File: config.mk
export PLATFORM = ihp-sg13g2
export DESIGN_NAME = sd_spi_master
export DESIGN_NICKNAME = d
export VERILOG_FILES = /design/src/rtl/sd_spi_master.sv
export SDC_FILE = /design/constraint.sdc
export NUM_CORES = 1
export LEC_CHECK = 0
export BUFFER_PORTS_ARGS = -buffer_cell sg13g2_buf_2
export CAP_MARGIN = 20
export CELL_PAD_IN_SITES_DETAIL_PLACEMENT = 0
export CELL_PAD_IN_SITES_GLOBAL_PLACEMENT = 1
export CORE_MARGIN = 20
export CORE_UTILIZATION = 40
export DETAILED_ROUTE_END_ITERATION = 12
export PLACE_DENSITY = 0.88
export SYNTH_ARGS = -nofsm -noshare
export SYNTH_HDL_FRONTEND = slang
export SYNTH_SLANG_ARGS = --single-unit
export TNS_END_PERCENT = 1
File: constraint.sdc
create_clock -name clk -period 1.1 [get_ports clk]
set_clock_uncertainty 0.1 [all_clocks]
set_input_delay 0.11 -clock clk [delete_from_list [all_inputs] [get_ports clk]]
set_output_delay 0.11 -clock clk [all_outputs]
set_load 0.005 [all_outputs]
File: src/rtl/sd_spi_master.sv
// SPI mode-0 byte master for the SD command path.
// Shifts indexed controller bytes out MSB-first and captures MISO per byte.
module sd_spi_master #(
    parameter int MEMORY_SIZE_IN_BYTES = 64,
    parameter int CLK_DIV = 4,
    localparam int AW = $clog2(MEMORY_SIZE_IN_BYTES)
) (
    input  logic          clk,
    input  logic          rst,
    input  logic          start,
    input  logic          op,
    input  logic [AW-1:0] size,
    input  logic          ss,
    input  logic [7:0]    data_in,
    output logic [AW-1:0] address,
    output logic [7:0]    data_out,
    output logic          done,
    output logic          busy,
    output logic          rx_valid,
    output logic [AW-1:0] rx_addr,
    output logic [7:0]    rx_data,
    output logic          sd_sclk,
    output logic          sd_mosi,
    input  logic          sd_miso,
    output logic          sd_cs_n
);

    localparam int CW = (CLK_DIV > 1) ? $clog2(CLK_DIV) : 1;
    localparam logic [CW-1:0] CNT_MAX = CW'(CLK_DIV - 1);

    localparam logic [2:0] IDLE   = 3'd0;
    localparam logic [2:0] LOAD   = 3'd1;
    localparam logic [2:0] LOW    = 3'd2;
    localparam logic [2:0] HIGH   = 3'd3;
    localparam logic [2:0] FINISH = 3'd4;

    logic [2:0]    state;
    logic [CW-1:0] cnt;
    logic [2:0]    bit_cnt;
    logic [AW-1:0] size_q;
    logic          op_q;
    logic [7:0]    tx_sr;
    logic [7:0]    rx_sr;
    logic [7:0]    rx_next;
    logic [7:0]    rx_byte;

    // With CLK_DIV=1 the last bit is sampled in the same cycle the byte completes.
    assign rx_next = {rx_sr[6:0], sd_miso};
    assign rx_byte = (cnt == '0) ? rx_next : rx_sr;

    // Idle transmit register holds all ones so MOSI rests high.
    assign sd_mosi = tx_sr[7];
    assign sd_cs_n = ss;

    always_ff @(posedge clk) begin
        if (rst) begin
            state    <= IDLE;
            cnt      <= '0;
            bit_cnt  <= '0;
            size_q   <= '0;
            op_q     <= 1'b0;
            tx_sr    <= 8'hFF;
            rx_sr    <= 8'h00;
            address  <= '0;
            data_out <= 8'h00;
            done     <= 1'b0;
            busy     <= 1'b0;
            rx_valid <= 1'b0;
            rx_addr  <= '0;
            rx_data  <= 8'h00;
            sd_sclk  <= 1'b0;
        end else begin
            done     <= 1'b0;
            rx_valid <= 1'b0;
            case (state)
                IDLE: begin
                    if (start && !done) begin
                        size_q  <= size;
                        op_q    <= op;
                        address <= '0;
                        busy    <= 1'b1;
                        state   <= LOAD;
                    end
                end
                LOAD: begin
                    tx_sr   <= op_q ? data_in : 8'hFF;
                    bit_cnt <= 3'd7;
                    cnt     <= '0;
                    state   <= LOW;
                end
                LOW: begin
                    if (cnt == CNT_MAX) begin
                        cnt     <= '0;
                        sd_sclk <= 1'b1;
                        state   <= HIGH;
                    end else begin
                        cnt <= cnt + 1'b1;
                    end
                end
                HIGH: begin
                    if (cnt == '0) begin
                        rx_sr <= rx_next;
                    end
                    if (cnt == CNT_MAX) begin
                        cnt     <= '0;
                        sd_sclk <= 1'b0;
                        if (bit_cnt != 3'd0) begin
                            tx_sr   <= {tx_sr[6:0], 1'b1};
                            bit_cnt <= bit_cnt - 3'd1;
                            state   <= LOW;
                        end else begin
                            data_out <= rx_byte;
                            rx_data  <= rx_byte;
                            rx_addr  <= address;
                            rx_valid <= 1'b1;
                            if (address == size_q) begin
                                state <= FINISH;
                            end else begin
                                address <= address + 1'b1;
                                state   <= LOAD;
                            end
                        end
                    end else begin
                        cnt <= cnt + 1'b1;
                    end
                end
                FINISH: begin
                    done  <= 1'b1;
                    busy  <= 1'b0;
                    tx_sr <= 8'hFF;
                    state <= IDLE;
                end
                default: state <= IDLE;
            endcase
        end
    end

endmodule
After elaboration in Yosys (flattened, before gate mapping)
Index checks and enable logic that the tools add are counted.
Storage, ports and cells
  register bits after elaboration: 55
  input port bits: 20
  output and inout port bits: 34
  logic and storage cells: 81
Operators by class
  add/sub/neg operators: 3
  equality and inequality tests: 12
  muxes and demuxes: 28
  bitwise logic cells: 3
  reductions and logical operators: 21
Operators with widths (count)
  two-way mux 8 bit: 4
  two-way mux 6 bit: 4
  one-hot mux 8 bit (3 select lines): 1
  two-way mux 3 bit: 7
  AND reduction 3 bit: 5
  != test 2 bit (second input constant): 6
  one-hot mux 3 bit (4 select lines): 1
  one-hot mux 6 bit (2 select lines): 1
  nonzero test 2 bit: 5
  adder 6 x 1 -> 6 bit (second input constant): 1
  equality test 3 x 2 -> 1 bit (second input constant): 2
  equality test 6 bit: 1
  one-hot mux 3 bit (2 select lines): 1
  nonzero test 3 bit: 2
  two-way mux 1 bit: 5
  AND reduction 5 bit: 1
  one-hot mux 1 bit (2 select lines): 2
  one-hot mux 2 bit (2 select lines): 1
  AND reduction 2 bit: 2
  equality test 3 x 1 -> 1 bit (second input constant): 1
  equality test 3 bit (second input constant): 1
  zero test 3 bit: 1
  NOT 1 bit: 3
  OR reduction 3 bit: 1
  8 further kinds: 8

Longest topological paths before layout
Gate-level depths: netlist of the first run.
  word-level depth: 5
  depth in mapped cells: 8
  gate-level depth less buffers: 6

Least setup slack after synthesis of the first run
Ideal clock, no wire load.
  path type: register to register
  from: register state[0]
  to: register address[3]
  setup time: 120 ps
  arrival: 950 ps
  required time: 880 ps
  setup slack: -70 ps
  stages on the path, launching flop included: 8
  buffers on the path: 2
  period minus slack after synthesis: 1170 ps
  cells stage by stage: dfrbpq_1 nor2b_2 buf_8 and4_1 buf_8 nand2b_2 or4_1 nand3_1
On the way
  word-level cells in the longest chain between the ends: 3
RTL lines
  start: declaration: line 37  | logic [2:0] state;
  start signal: assignment: line 57  | state <= IDLE;
  start signal: assignment: line 82  | state <= LOAD;
  start signal: assignment: line 89  | state <= LOW;
  equality test 3 x 2 -> 1 bit or zero test 3 bit (tied branches): line 75  | case (state)
  != test 2 bit (no source line) or nonzero test 2 bit (tied branches)
  AND reduction 5 bit (no source line)
  end signal: assignment: line 119  | address <= address + 1'b1;
  end: declaration: line 15  | output logic [AW-1:0] address,
Parallel ways exist; a longest one is shown, timed or not.
A chain may end at the register's enable or synchronous reset.

Worst setup path in the final report of the first run
  from: register bit_cnt[1]
  to: register state[0]
On the way
  word-level cells in the longest chain between the ends: 4
RTL lines
  start: declaration: line 39  | logic [2:0] bit_cnt;
  start signal: assignment: line 109  | bit_cnt <= bit_cnt - 3'd1;
  nonzero test 3 bit: line 107  | if (bit_cnt != 3'd0) begin
  two-way mux 3 bit: line 107
  two-way mux 3 bit: line 104  | if (cnt == CNT_MAX) begin
  one-hot mux 3 bit (4 select lines): line 75
  end signal: assignment: line 82
  end signal: assignment: line 110  | state <= LOW;
  end signal: assignment: line 117  | state <= FINISH;
No other way between the ends. The select of a mux whose other input is x is not followed.

==> results of run 1 <==
## state kept, by name, summed over array words and instances (netlist names)
name and flops:
address 6, bit_cnt 3, busy 1, cnt 2, done 1, op_q 1
rx_addr 6, rx_data 8, rx_sr 8, rx_valid 1, sd_sclk 1, size_q 6
state 3, tx_sr 8
## layout make-up
class	count	share of cell area, %
clock buffers	15	2.60
clock inverters	1	0.0812
inverters	8	0.677
multi-input cells	232	32.7
flip-flops and latches	55	40.3
tie cells	55	5.96
repair buffers	128	17.7
## what timing repair did
action | 4_1_cts | 5_1_grt
setup buffers | 7 | 1
cloned | 0 | 0
hold buffers | 8 | 0
endpoints found under the setup margin | 39 | 48
gates resized for setup | 11 | 7
pin swaps | 8 | 6
endpoints found under the hold margin | 8 | 0
## cell usage in the layout, fill, tap and decap left out
cell,netlist,routed
or3_1,1,1
buf_8,2,2
or2_1,2,2
and4_2,0,1
nor2_2,1,4
tiehi,1,55
nand2b_1,11,10
nor3_1,15,14
o21ai_1,25,25
nor2b_2,2,2
and2_1,3,3
dfrbpq_1,55,51
buf_4,1,14
nand3b_1,2,2
nand3_1,10,10
a22oi_1,3,3
dfrbpq_2,0,4
nand2b_2,1,2
nor3_2,2,3
xnor2_1,6,6
a21oi_1,36,36
nor4_1,3,3
nand2_1,52,51
mux2_1,10,10
inv_2,0,1
inv_1,8,8
nand2_2,0,1
nor2_1,29,26
buf_1,23,55
nand4_1,4,4
or4_1,2,2
a221oi_1,1,1
nor2b_1,10,10
buf_2,4,64
dlygate4sd3_1,0,8
## routing by layer
metal | track usage [%] | part of all wire (%) | vias up | wire (um)
Metal1 | - | - | 1409 | -
Metal2 | 15.0 | 58 | 1085 | 5660
Metal3 | 8.61 | 40 | 39 | 3960
Metal4 | 0.0968 | 2.1 | 0 | 203
Metal5 | 0 | 0 | - | 0
## report_power, final
part	switching [mW]	total [mW]	internal, mW
logic	0.198	0.372	0.175
clock network	0.432	0.799	0.366
registers	0.0251	2.76	2.73
## logic make-up after synthesis
logic type / after synthesis / share of synthesized area, %
AND/OR/NAND/NOR: 151 / 25.0
AO/OA/AOI/OAI: 65 / 11.6
flip-flops: 55 / 52.1
buffers and inverters: 38 / 5.97
multiplexers: 10 / 3.51
XOR/XNOR: 6 / 1.68
other: 1 / 0.140
## through the flow
step	hold WS, ps	total power [mW]	TNS, ps	instances	util [%]
after global placement	120	3.11	-391	462	50.4
after CTS	10.8	3.96	-566	493	53.8
final	27.0	3.93	-412	494	54.0
after floorplan	116	3.00	0	380	-
after detailed placement	120	3.12	-1500	462	50.4
after global routing	22.9	4.07	-3600	494	54.0
## tightest hold or removal path, delay by kind of cell
| kind | cells | cell delay (ps) |
|---|---|---|
| and+or+nand+nor | 1 | 70 |
| AOI/OAI and AO/OA | 2 | 90 |
| buffers and inverters | 1 | 60 |
## worst min-delay path by stage
stage               startpoint       end  slack, ps  cells after the start
detailed placement          ss   sd_cs_n        120                      0
floorplan                   op      op_q        120                      2
global route        data_in[3]  tx_sr[3]         20                      4
CTS                 data_in[4]  tx_sr[4]         10                      4
finish              data_in[3]  tx_sr[3]         30                      4
global placement            ss   sd_cs_n        120                      0
==> flow_metrics.tcl, run 1 <==
set metrics [dict create \
    grt_pass1_vias 2573 \
    clk_pin_slew_ps 50 \
    synth_top_flop_cell "dfrbpq_1" \
    end_kind "flip-flop" \
    cts_tree "built" \
    overflow 0 \
    synth_warnings 1 \
    start_util_pct 41.6 \
    crit_buf_inv 6 \
    drtAntennaViolNets 0 \
    fp.coreArea_mm2 0.0124 \
    max_stage_delay_ps 200 \
    synth_area_mm2 0.00517 \
    synth.avg_cell_area_um2 15.9 \
    multi_input_area_mm2 0.00219 \
    die_w_um 154 \
    slew_headroom_pct 91.2 \
    register_area_mm2 0.00270 \
    cts_sinks 55 \
    n_tap_cell 0 \
    crit_start "bit_cnt[1]" \
    crit_path_end "state[0]" \
    critical_path.slowest_cell "dfrbpq_2" \
    critPathKind "flip-flop to flip-flop" \
    vias 2533 \
    synth_top_area_share_pct 52.1 \
    status "complete, but fails checks" \
    yosysSeqAreaShare_pct 52.1 \
    place_congestion 0.510 \
    cp.arrival_ps 1170 \
    ys_types 31 \
    r2r_slack_ps -70 \
    die_h_um 154 \
    h-tree-depth 3 \
    routed_via_density 5.13 \
    place_area_mm2 0.00626 \
    drc 0 \
    reg2reg_from "bit_cnt[1]" \
    p_leak_nw 385 \
    antenna_found_initial 0 \
    critPathLaunchType "flip-flop" \
    tightest_slew_ps 220 \
    clk_latency_ps 230 \
    cts_buffers 9 \
    synthCells 326 \
    fill_cells 728 \
    crit_path_frequent_cell "buf_1" \
    antenna_cells 0 \
    drive_above_1_share_pct 19.8 \
    critPathTopFamily "buffers and inverters" \
    setup_viol 16 \
    cts-root-buf "buf_4" \
    violations "negative setup slack" \
    cp_max_fo 4 \
    synth_commonest_cells "dfrbpq_1, nand2_1, a21oi_1, nor2_1, o21ai_1" \
    rsz0062_at_grt "yes" \
    dieArea_mm2 0.0236 \
    cts_max_path_buffers 2 \
    grt_use_total_pct 5.73 \
    final.min_clock_period_ps 1170 \
    detail_route.wl_per_cell_um 19.9 \
    ios 54 \
    worstPathCellList "nor3_2, buf_1, buf_1, buf_1, buf_1, buf_1, buf_1, a21oi_1, nor4_1" \
    max_cap_violations 0 \
    first_pass_iters 4 \
    finalCritPeriodShare_pct 107 \
    hpwl_mm 7.57 \
    hold_viol_final 0 \
    yosys_register_bits 55 \
    r2r_cells 9 \
    first_iter_violations 140 \
    drt-total-wl_mm 9.82 \
    finalWorstSetupSlack_ps -72.4 \
    cp_num_cells 9 \
    synth.most_common_cell "dfrbpq_1" \
    hold_class "primary input to flip-flop" \
    drv_fanout 0 \
    grt_max_degree 9 \
    slew_viol_final 0 \
    port_buffers 51 \
    nNetsFinal 509 \
    grt_pass1_wl_mm 15.7 \
    synth_top_area_cell "dfrbpq_1" \
    rows 29 \
    syn_to_final_growth_pct 29.6 \
    stdcell_area_mm2 0.00670 \
    synth.area.top_cells "dfrbpq_1, nand2_1, a21oi_1, o21ai_1, nor2_1" \
    critical_path_required_ps 1100 \
    max_freq_mhz 853 \
    r2r_end "state[0]" \
    pre_cts_ws_ps -127 \
    peakVddDrop_mv 6.20 \
    p_per_area_mw_per_mm2 586 \
]
Note: power is estimated with default switching activity, not from simulation.
==> run 2, diff against run 1 <==
- CORE_UTILIZATION: 40 -> 44
- PLACE_DENSITY: 0.88 -> 0.91
- clock period: 1.1 -> 1.3 ns (I/O delays scaled with it)
==> run 2 against run 1 <==
  * The flow now finishes without violations
  * Maximum frequency is 3.7% lower
  * Sequential power fell by 16%
  * Sequential share of layout area grew 1.9 points
  * Power fell by 18%
  * Worst hold slack improved by 19 ps
  * Design area down 4.7%
  * First-iteration DRC count down 39%
  * Final cell count fell by 6.1%
  * Via count down 4.3%
  * Critical endpoint is now rx_addr[4]
==> flow_metrics.tcl, run 2 (synthesis gave the netlist of run 1 again) <==
set metrics [dict create \
    status "completed" \
    antenna_cells 0 \
    max_stage_delay_ps 260 \
    final_util_pct 58.0 \
    detail_route.wl_per_cell_um 20.3 \
    h-tree-depth 3 \
    tightest_slew_ps 211 \
    cp_max_fo 8 \
    clk_pin_slew_ps 50 \
    syn_to_final_growth_pct 23.6 \
    cts_tree "built" \
    p_per_area_mw_per_mm2 502 \
    worstPathCellList "and2_1, and4_2, buf_1, nand2_1, a21oi_1" \
    fp.coreArea_mm2 0.0110 \
    grt_pass1_vias 2517 \
    cts-root-buf "buf_4" \
    first_iter_violations 86 \
    rsz0062_at_grt "yes" \
    final.setup.tns_ps 0 \
    grt_pass1_wl_mm 15.2 \
    clk_latency_ps 230 \
    finalCritPeriodShare_pct 93.7 \
    drt-total-wl_mm 9.40 \
    hpwl_mm 7.54 \
    antenna_found_initial 0 \
    peakVddDrop_mv 5.79 \
    nNetsFinal 485 \
    rows 27 \
    critPathKind "flip-flop to flip-flop" \
    dieArea_mm2 0.0220 \
    overflow 0 \
    port_buffers 51 \
    critPathLaunchType "flip-flop" \
    slew_viol_final 0 \
    drc 0 \
    hold_viol_final 0 \
    grt_use_total_pct 6.05 \
    die_w_um 148 \
    crit_buf_inv 1 \
    hold_class "primary input to flip-flop" \
    pre_cts_ws_ps 79.4 \
    first_pass_iters 4 \
    max_cap_violations 0 \
    fill_cells 620 \
    cts_buffers 9 \
    critPathTopFamily "simple AND/OR/NAND/NOR gates" \
    ios 54 \
    slew_headroom_pct 91.6 \
    final_cell_mix "buf_2, dfrbpq_1, tiehi" \
    p_leak_nw 316 \
    max_freq_mhz 821 \
    routed_via_density 5.22 \
    reg_top3 "rx_data (8), rx_sr (8), tx_sr (8)" \
    final.min_clock_period_ps 1220 \
    vias 2424 \
    n_tap_cell 0 \
    grt_max_degree 9 \
    drive_above_1_share_pct 16.6 \
    end_kind "flip-flop" \
    critical_path_required_ps 1300 \
    drv_fanout 0 \
    finalWorstSetupSlack_ps 82.1 \
    die_h_um 148 \
    critical_path.slowest_cell "and4_2" \
    layout.cells.most_common "buf_2" \
    drtAntennaViolNets 0 \
    setup_viol 0 \
    start_util_pct 46.9 \
    cts_max_path_buffers 2 \
    cts_sinks 55 \
    cp.arrival_ps 1220 \
    place_congestion 0.499 \
]
==> run 2: layout make-up <==
class	count	area [um^2]	share of cell area (%)
Clock buffer	9	131	2.04
Clock inverter	1	5.44	0.0852
Inverter	8	43.5	0.681
Multi-Input combinational cell	232	2170	33.9
Sequential cell	55	2690	42.2
Tie cell	55	399	6.25
Timing Repair Buffer	104	951	14.9
==> run 2: final timing paths <==
| kind | slack (ps) | from | end | cells after the start |
|---|---|---|---|---|
| worst max-delay path | 80 | cnt[1] | rx_addr[4] | 5 |
| worst min-delay path | 50 | rst | state[2] | 3 |
| worst max register to register | 80 | cnt[1] | rx_addr[4] | 5 |
| worst min register to register | 190 | busy | busy | 2 |
==> run 2: report_power, final <==
group | internal (mW) | switching (mW) | total (mW)
logic | 0.121 | 0.152 | 0.273
registers | 2.31 | 0.0219 | 2.33
clock network | 0.258 | 0.344 | 0.602
total | 2.69 | 0.518 | 3.21
==> run 2: per-stage QoR <==
stage | cells | instance area (um^2) | total power, mW | hold WS, ps
after floorplan | 380 | 5560 | 2.54 | 136
after global placement | 443 | 6070 | 2.61 | 160
after detailed placement | 443 | 6070 | 2.62 | 160
after CTS | 461 | 6340 | 3.24 | 30.4
after global routing | 464 | 6390 | 3.32 | 37.9
final | 464 | 6390 | 3.21 | 45.8
==> run 2: timing repair <==
action | 4_1_cts | 5_1_grt
endpoints found under the hold margin | 8 | 0
gates resized for setup | 0 | 4
hold buffers | 8 | 0
setup buffers | 0 | 3
endpoints found under the setup margin | 0 | 26
==> run 2: worst min-delay path, delay by kind of cell <==
family	cells	cell delay, ps
buf+inv	1	70
simple gates	2	140
==> run 2: metal layers <==
| layer | track usage, % | wire length (um) | vias to the layer above |
|---|---|---|---|
| Metal1 | - | - | 1355 |
| Metal2 | 16.4 | 5350 | 1019 |
| Metal3 | 8.80 | 3770 | 46 |
| Metal4 | 0 | 241 | 4 |
| Metal5 | 0 | 37 | - |
==> run 3, diff against run 2 <==
- SETUP_SLACK_MARGIN: not set -> 0.1
==> run 3 against run 2 <==
  * Sequential cell count is the same
  * Global-route usage did not move
  * Register-to-register slack gained 20 ps
  * Sequential power hardly changed
  * First-iteration DRC count up 3.5%
  * Largest power group unchanged
==> flow_metrics.tcl, run 3 (synthesis gave the netlist of run 1 again) <==
set metrics [dict create \
    status "completed" \
    nNetsFinal 490 \
    drv_fanout 0 \
    grt_pass1_wl_mm 15.2 \
    grt_max_degree 9 \
    hold_viol_final 0 \
    tightest_slew_ps 207 \
    setup_viol 0 \
    overflow 0 \
    detail_route.wl_per_cell_um 20.3 \
    drt-total-wl_mm 9.51 \
    cts_sinks 55 \
    vias 2458 \
    cts_max_path_buffers 2 \
    critPathLaunchType "flip-flop" \
    clk_latency_ps 240 \
    stdcell_area_mm2 0.00649 \
    max_freq_mhz 836 \
    reg_top3 "rx_data (8), rx_sr (8), tx_sr (8)" \
    max_stage_delay_ps 260 \
    crit_buf_inv 0 \
    cp_max_fo 7 \
    final.min_clock_period_ps 1200 \
    drc 0 \
    place_area_mm2 0.00607 \
    antenna_cells 0 \
    end_kind "flip-flop" \
    place_congestion 0.499 \
    worstPathCellList "and2_1, and4_2, nand2b_2, or4_1, nand3_1" \
    syn_to_final_growth_pct 25.4 \
    routed_via_density 5.24 \
    rows 27 \
    cts_buffers 9 \
    final_cell_mix "buf_2, tiehi, dfrbpq_1" \
    slew_headroom_pct 91.7 \
    grt_pass1_vias 2517 \
    cts_tree "built" \
    total_power_mw 3.23 \
    antenna_found_initial 0 \
    drtAntennaViolNets 0 \
    critPathKind "flip-flop to flip-flop" \
    layout.cells.most_common "buf_2" \
    final_util_pct 58.8 \
    first_iter_violations 89 \
    final.setup.tns_ps 0 \
    p_leak_nw 312 \
    first_pass_iters 4 \
    die_w_um 148 \
    critPathTopFamily "simple AND/OR/NAND/NOR gates" \
    critical_path_required_ps 1320 \
    cp.arrival_ps 1210 \
    critical_path.slowest_cell "and4_2" \
    slew_viol_final 0 \
    fp.coreArea_mm2 0.0110 \
    p_per_area_mw_per_mm2 498 \
    cts-root-buf "buf_4" \
    rsz0062_at_grt "yes" \
    dieArea_mm2 0.0220 \
    port_buffers 51 \
    grt_use_total_pct 6.05 \
    hpwl_mm 7.54 \
    start_util_pct 46.9 \
    n_tap_cell 0 \
    clk_pin_slew_ps 50 \
    max_cap_violations 0 \
    h-tree-depth 3 \
    ios 54 \
    die_h_um 148 \
    drive_above_1_share_pct 18.6 \
    finalCritPeriodShare_pct 92.1 \
    hold_class "primary input to flip-flop" \
    peakVddDrop_mv 7.57 \
]
## run 3: final cells by class
class | count | area (um^2)
clock buffer | 9 | 131
fill | 618 | 4540
multi-input combinational | 232 | 2180
tie | 55 | 399
sequential | 55 | 2700
clock inverter | 1 | 5.44
inverter | 8 | 43.5
timing repair buffer | 109 | 1030
## run 3: what timing repair did
action	CTS	global route
endpoints found under the setup margin	34	44
gates resized for setup	1	16
setup buffers	0	8
endpoints found under the hold margin	8	0
pin swaps	0	7
hold buffers	8	0
## run 3: report_power, final
| group | total [mW] | switching, mW | internal (mW) |
|---|---|---|---|
| Combinational | 0.286 | 0.155 | 0.131 |
| Clock | 0.605 | 0.347 | 0.258 |
| Sequential | 2.34 | 0.0227 | 2.31 |
| Total | 3.23 | 0.525 | 2.70 |
## run 3: final timing paths
| check | to | slack, ps | cells after the start | start |
|---|---|---|---|---|
| setup / recovery | address[3] | 100 | 5 | cnt[1] |
| hold / removal | state[2] | 50 | 3 | rst |
| setup reg to reg | address[3] | 100 | 5 | cnt[1] |
| hold reg to reg | busy | 190 | 2 | busy |
## run 3: routing by layer
| layer | GRT usage (%) | up-vias | wire length (um) |
|---|---|---|---|
| Metal1 | - | 1367 | - |
| Metal2 | 16.4 | 1046 | 5380 |
| Metal3 | 8.80 | 45 | 3850 |
| Metal4 | 0 | 0 | 278 |
| Metal5 | 0 | - | 0 |
## run 3: per-stage QoR
stage / std cells / hold slack [ps] / setup WS [ps]
after floorplan: 380 / 136 / 130
after global placement: 443 / 160 / 92.1
after detailed placement: 443 / 160 / 79.4
after CTS: 461 / 30.4 / 64.9
after global routing: 469 / 37.9 / 36.9
final: 469 / 50.6 / 103
## run 3: worst min-delay path, delay by kind of cell
kind	cells	cell delay (ps)
AND/OR/NAND/NOR	2	140
buffers and inverters	1	70
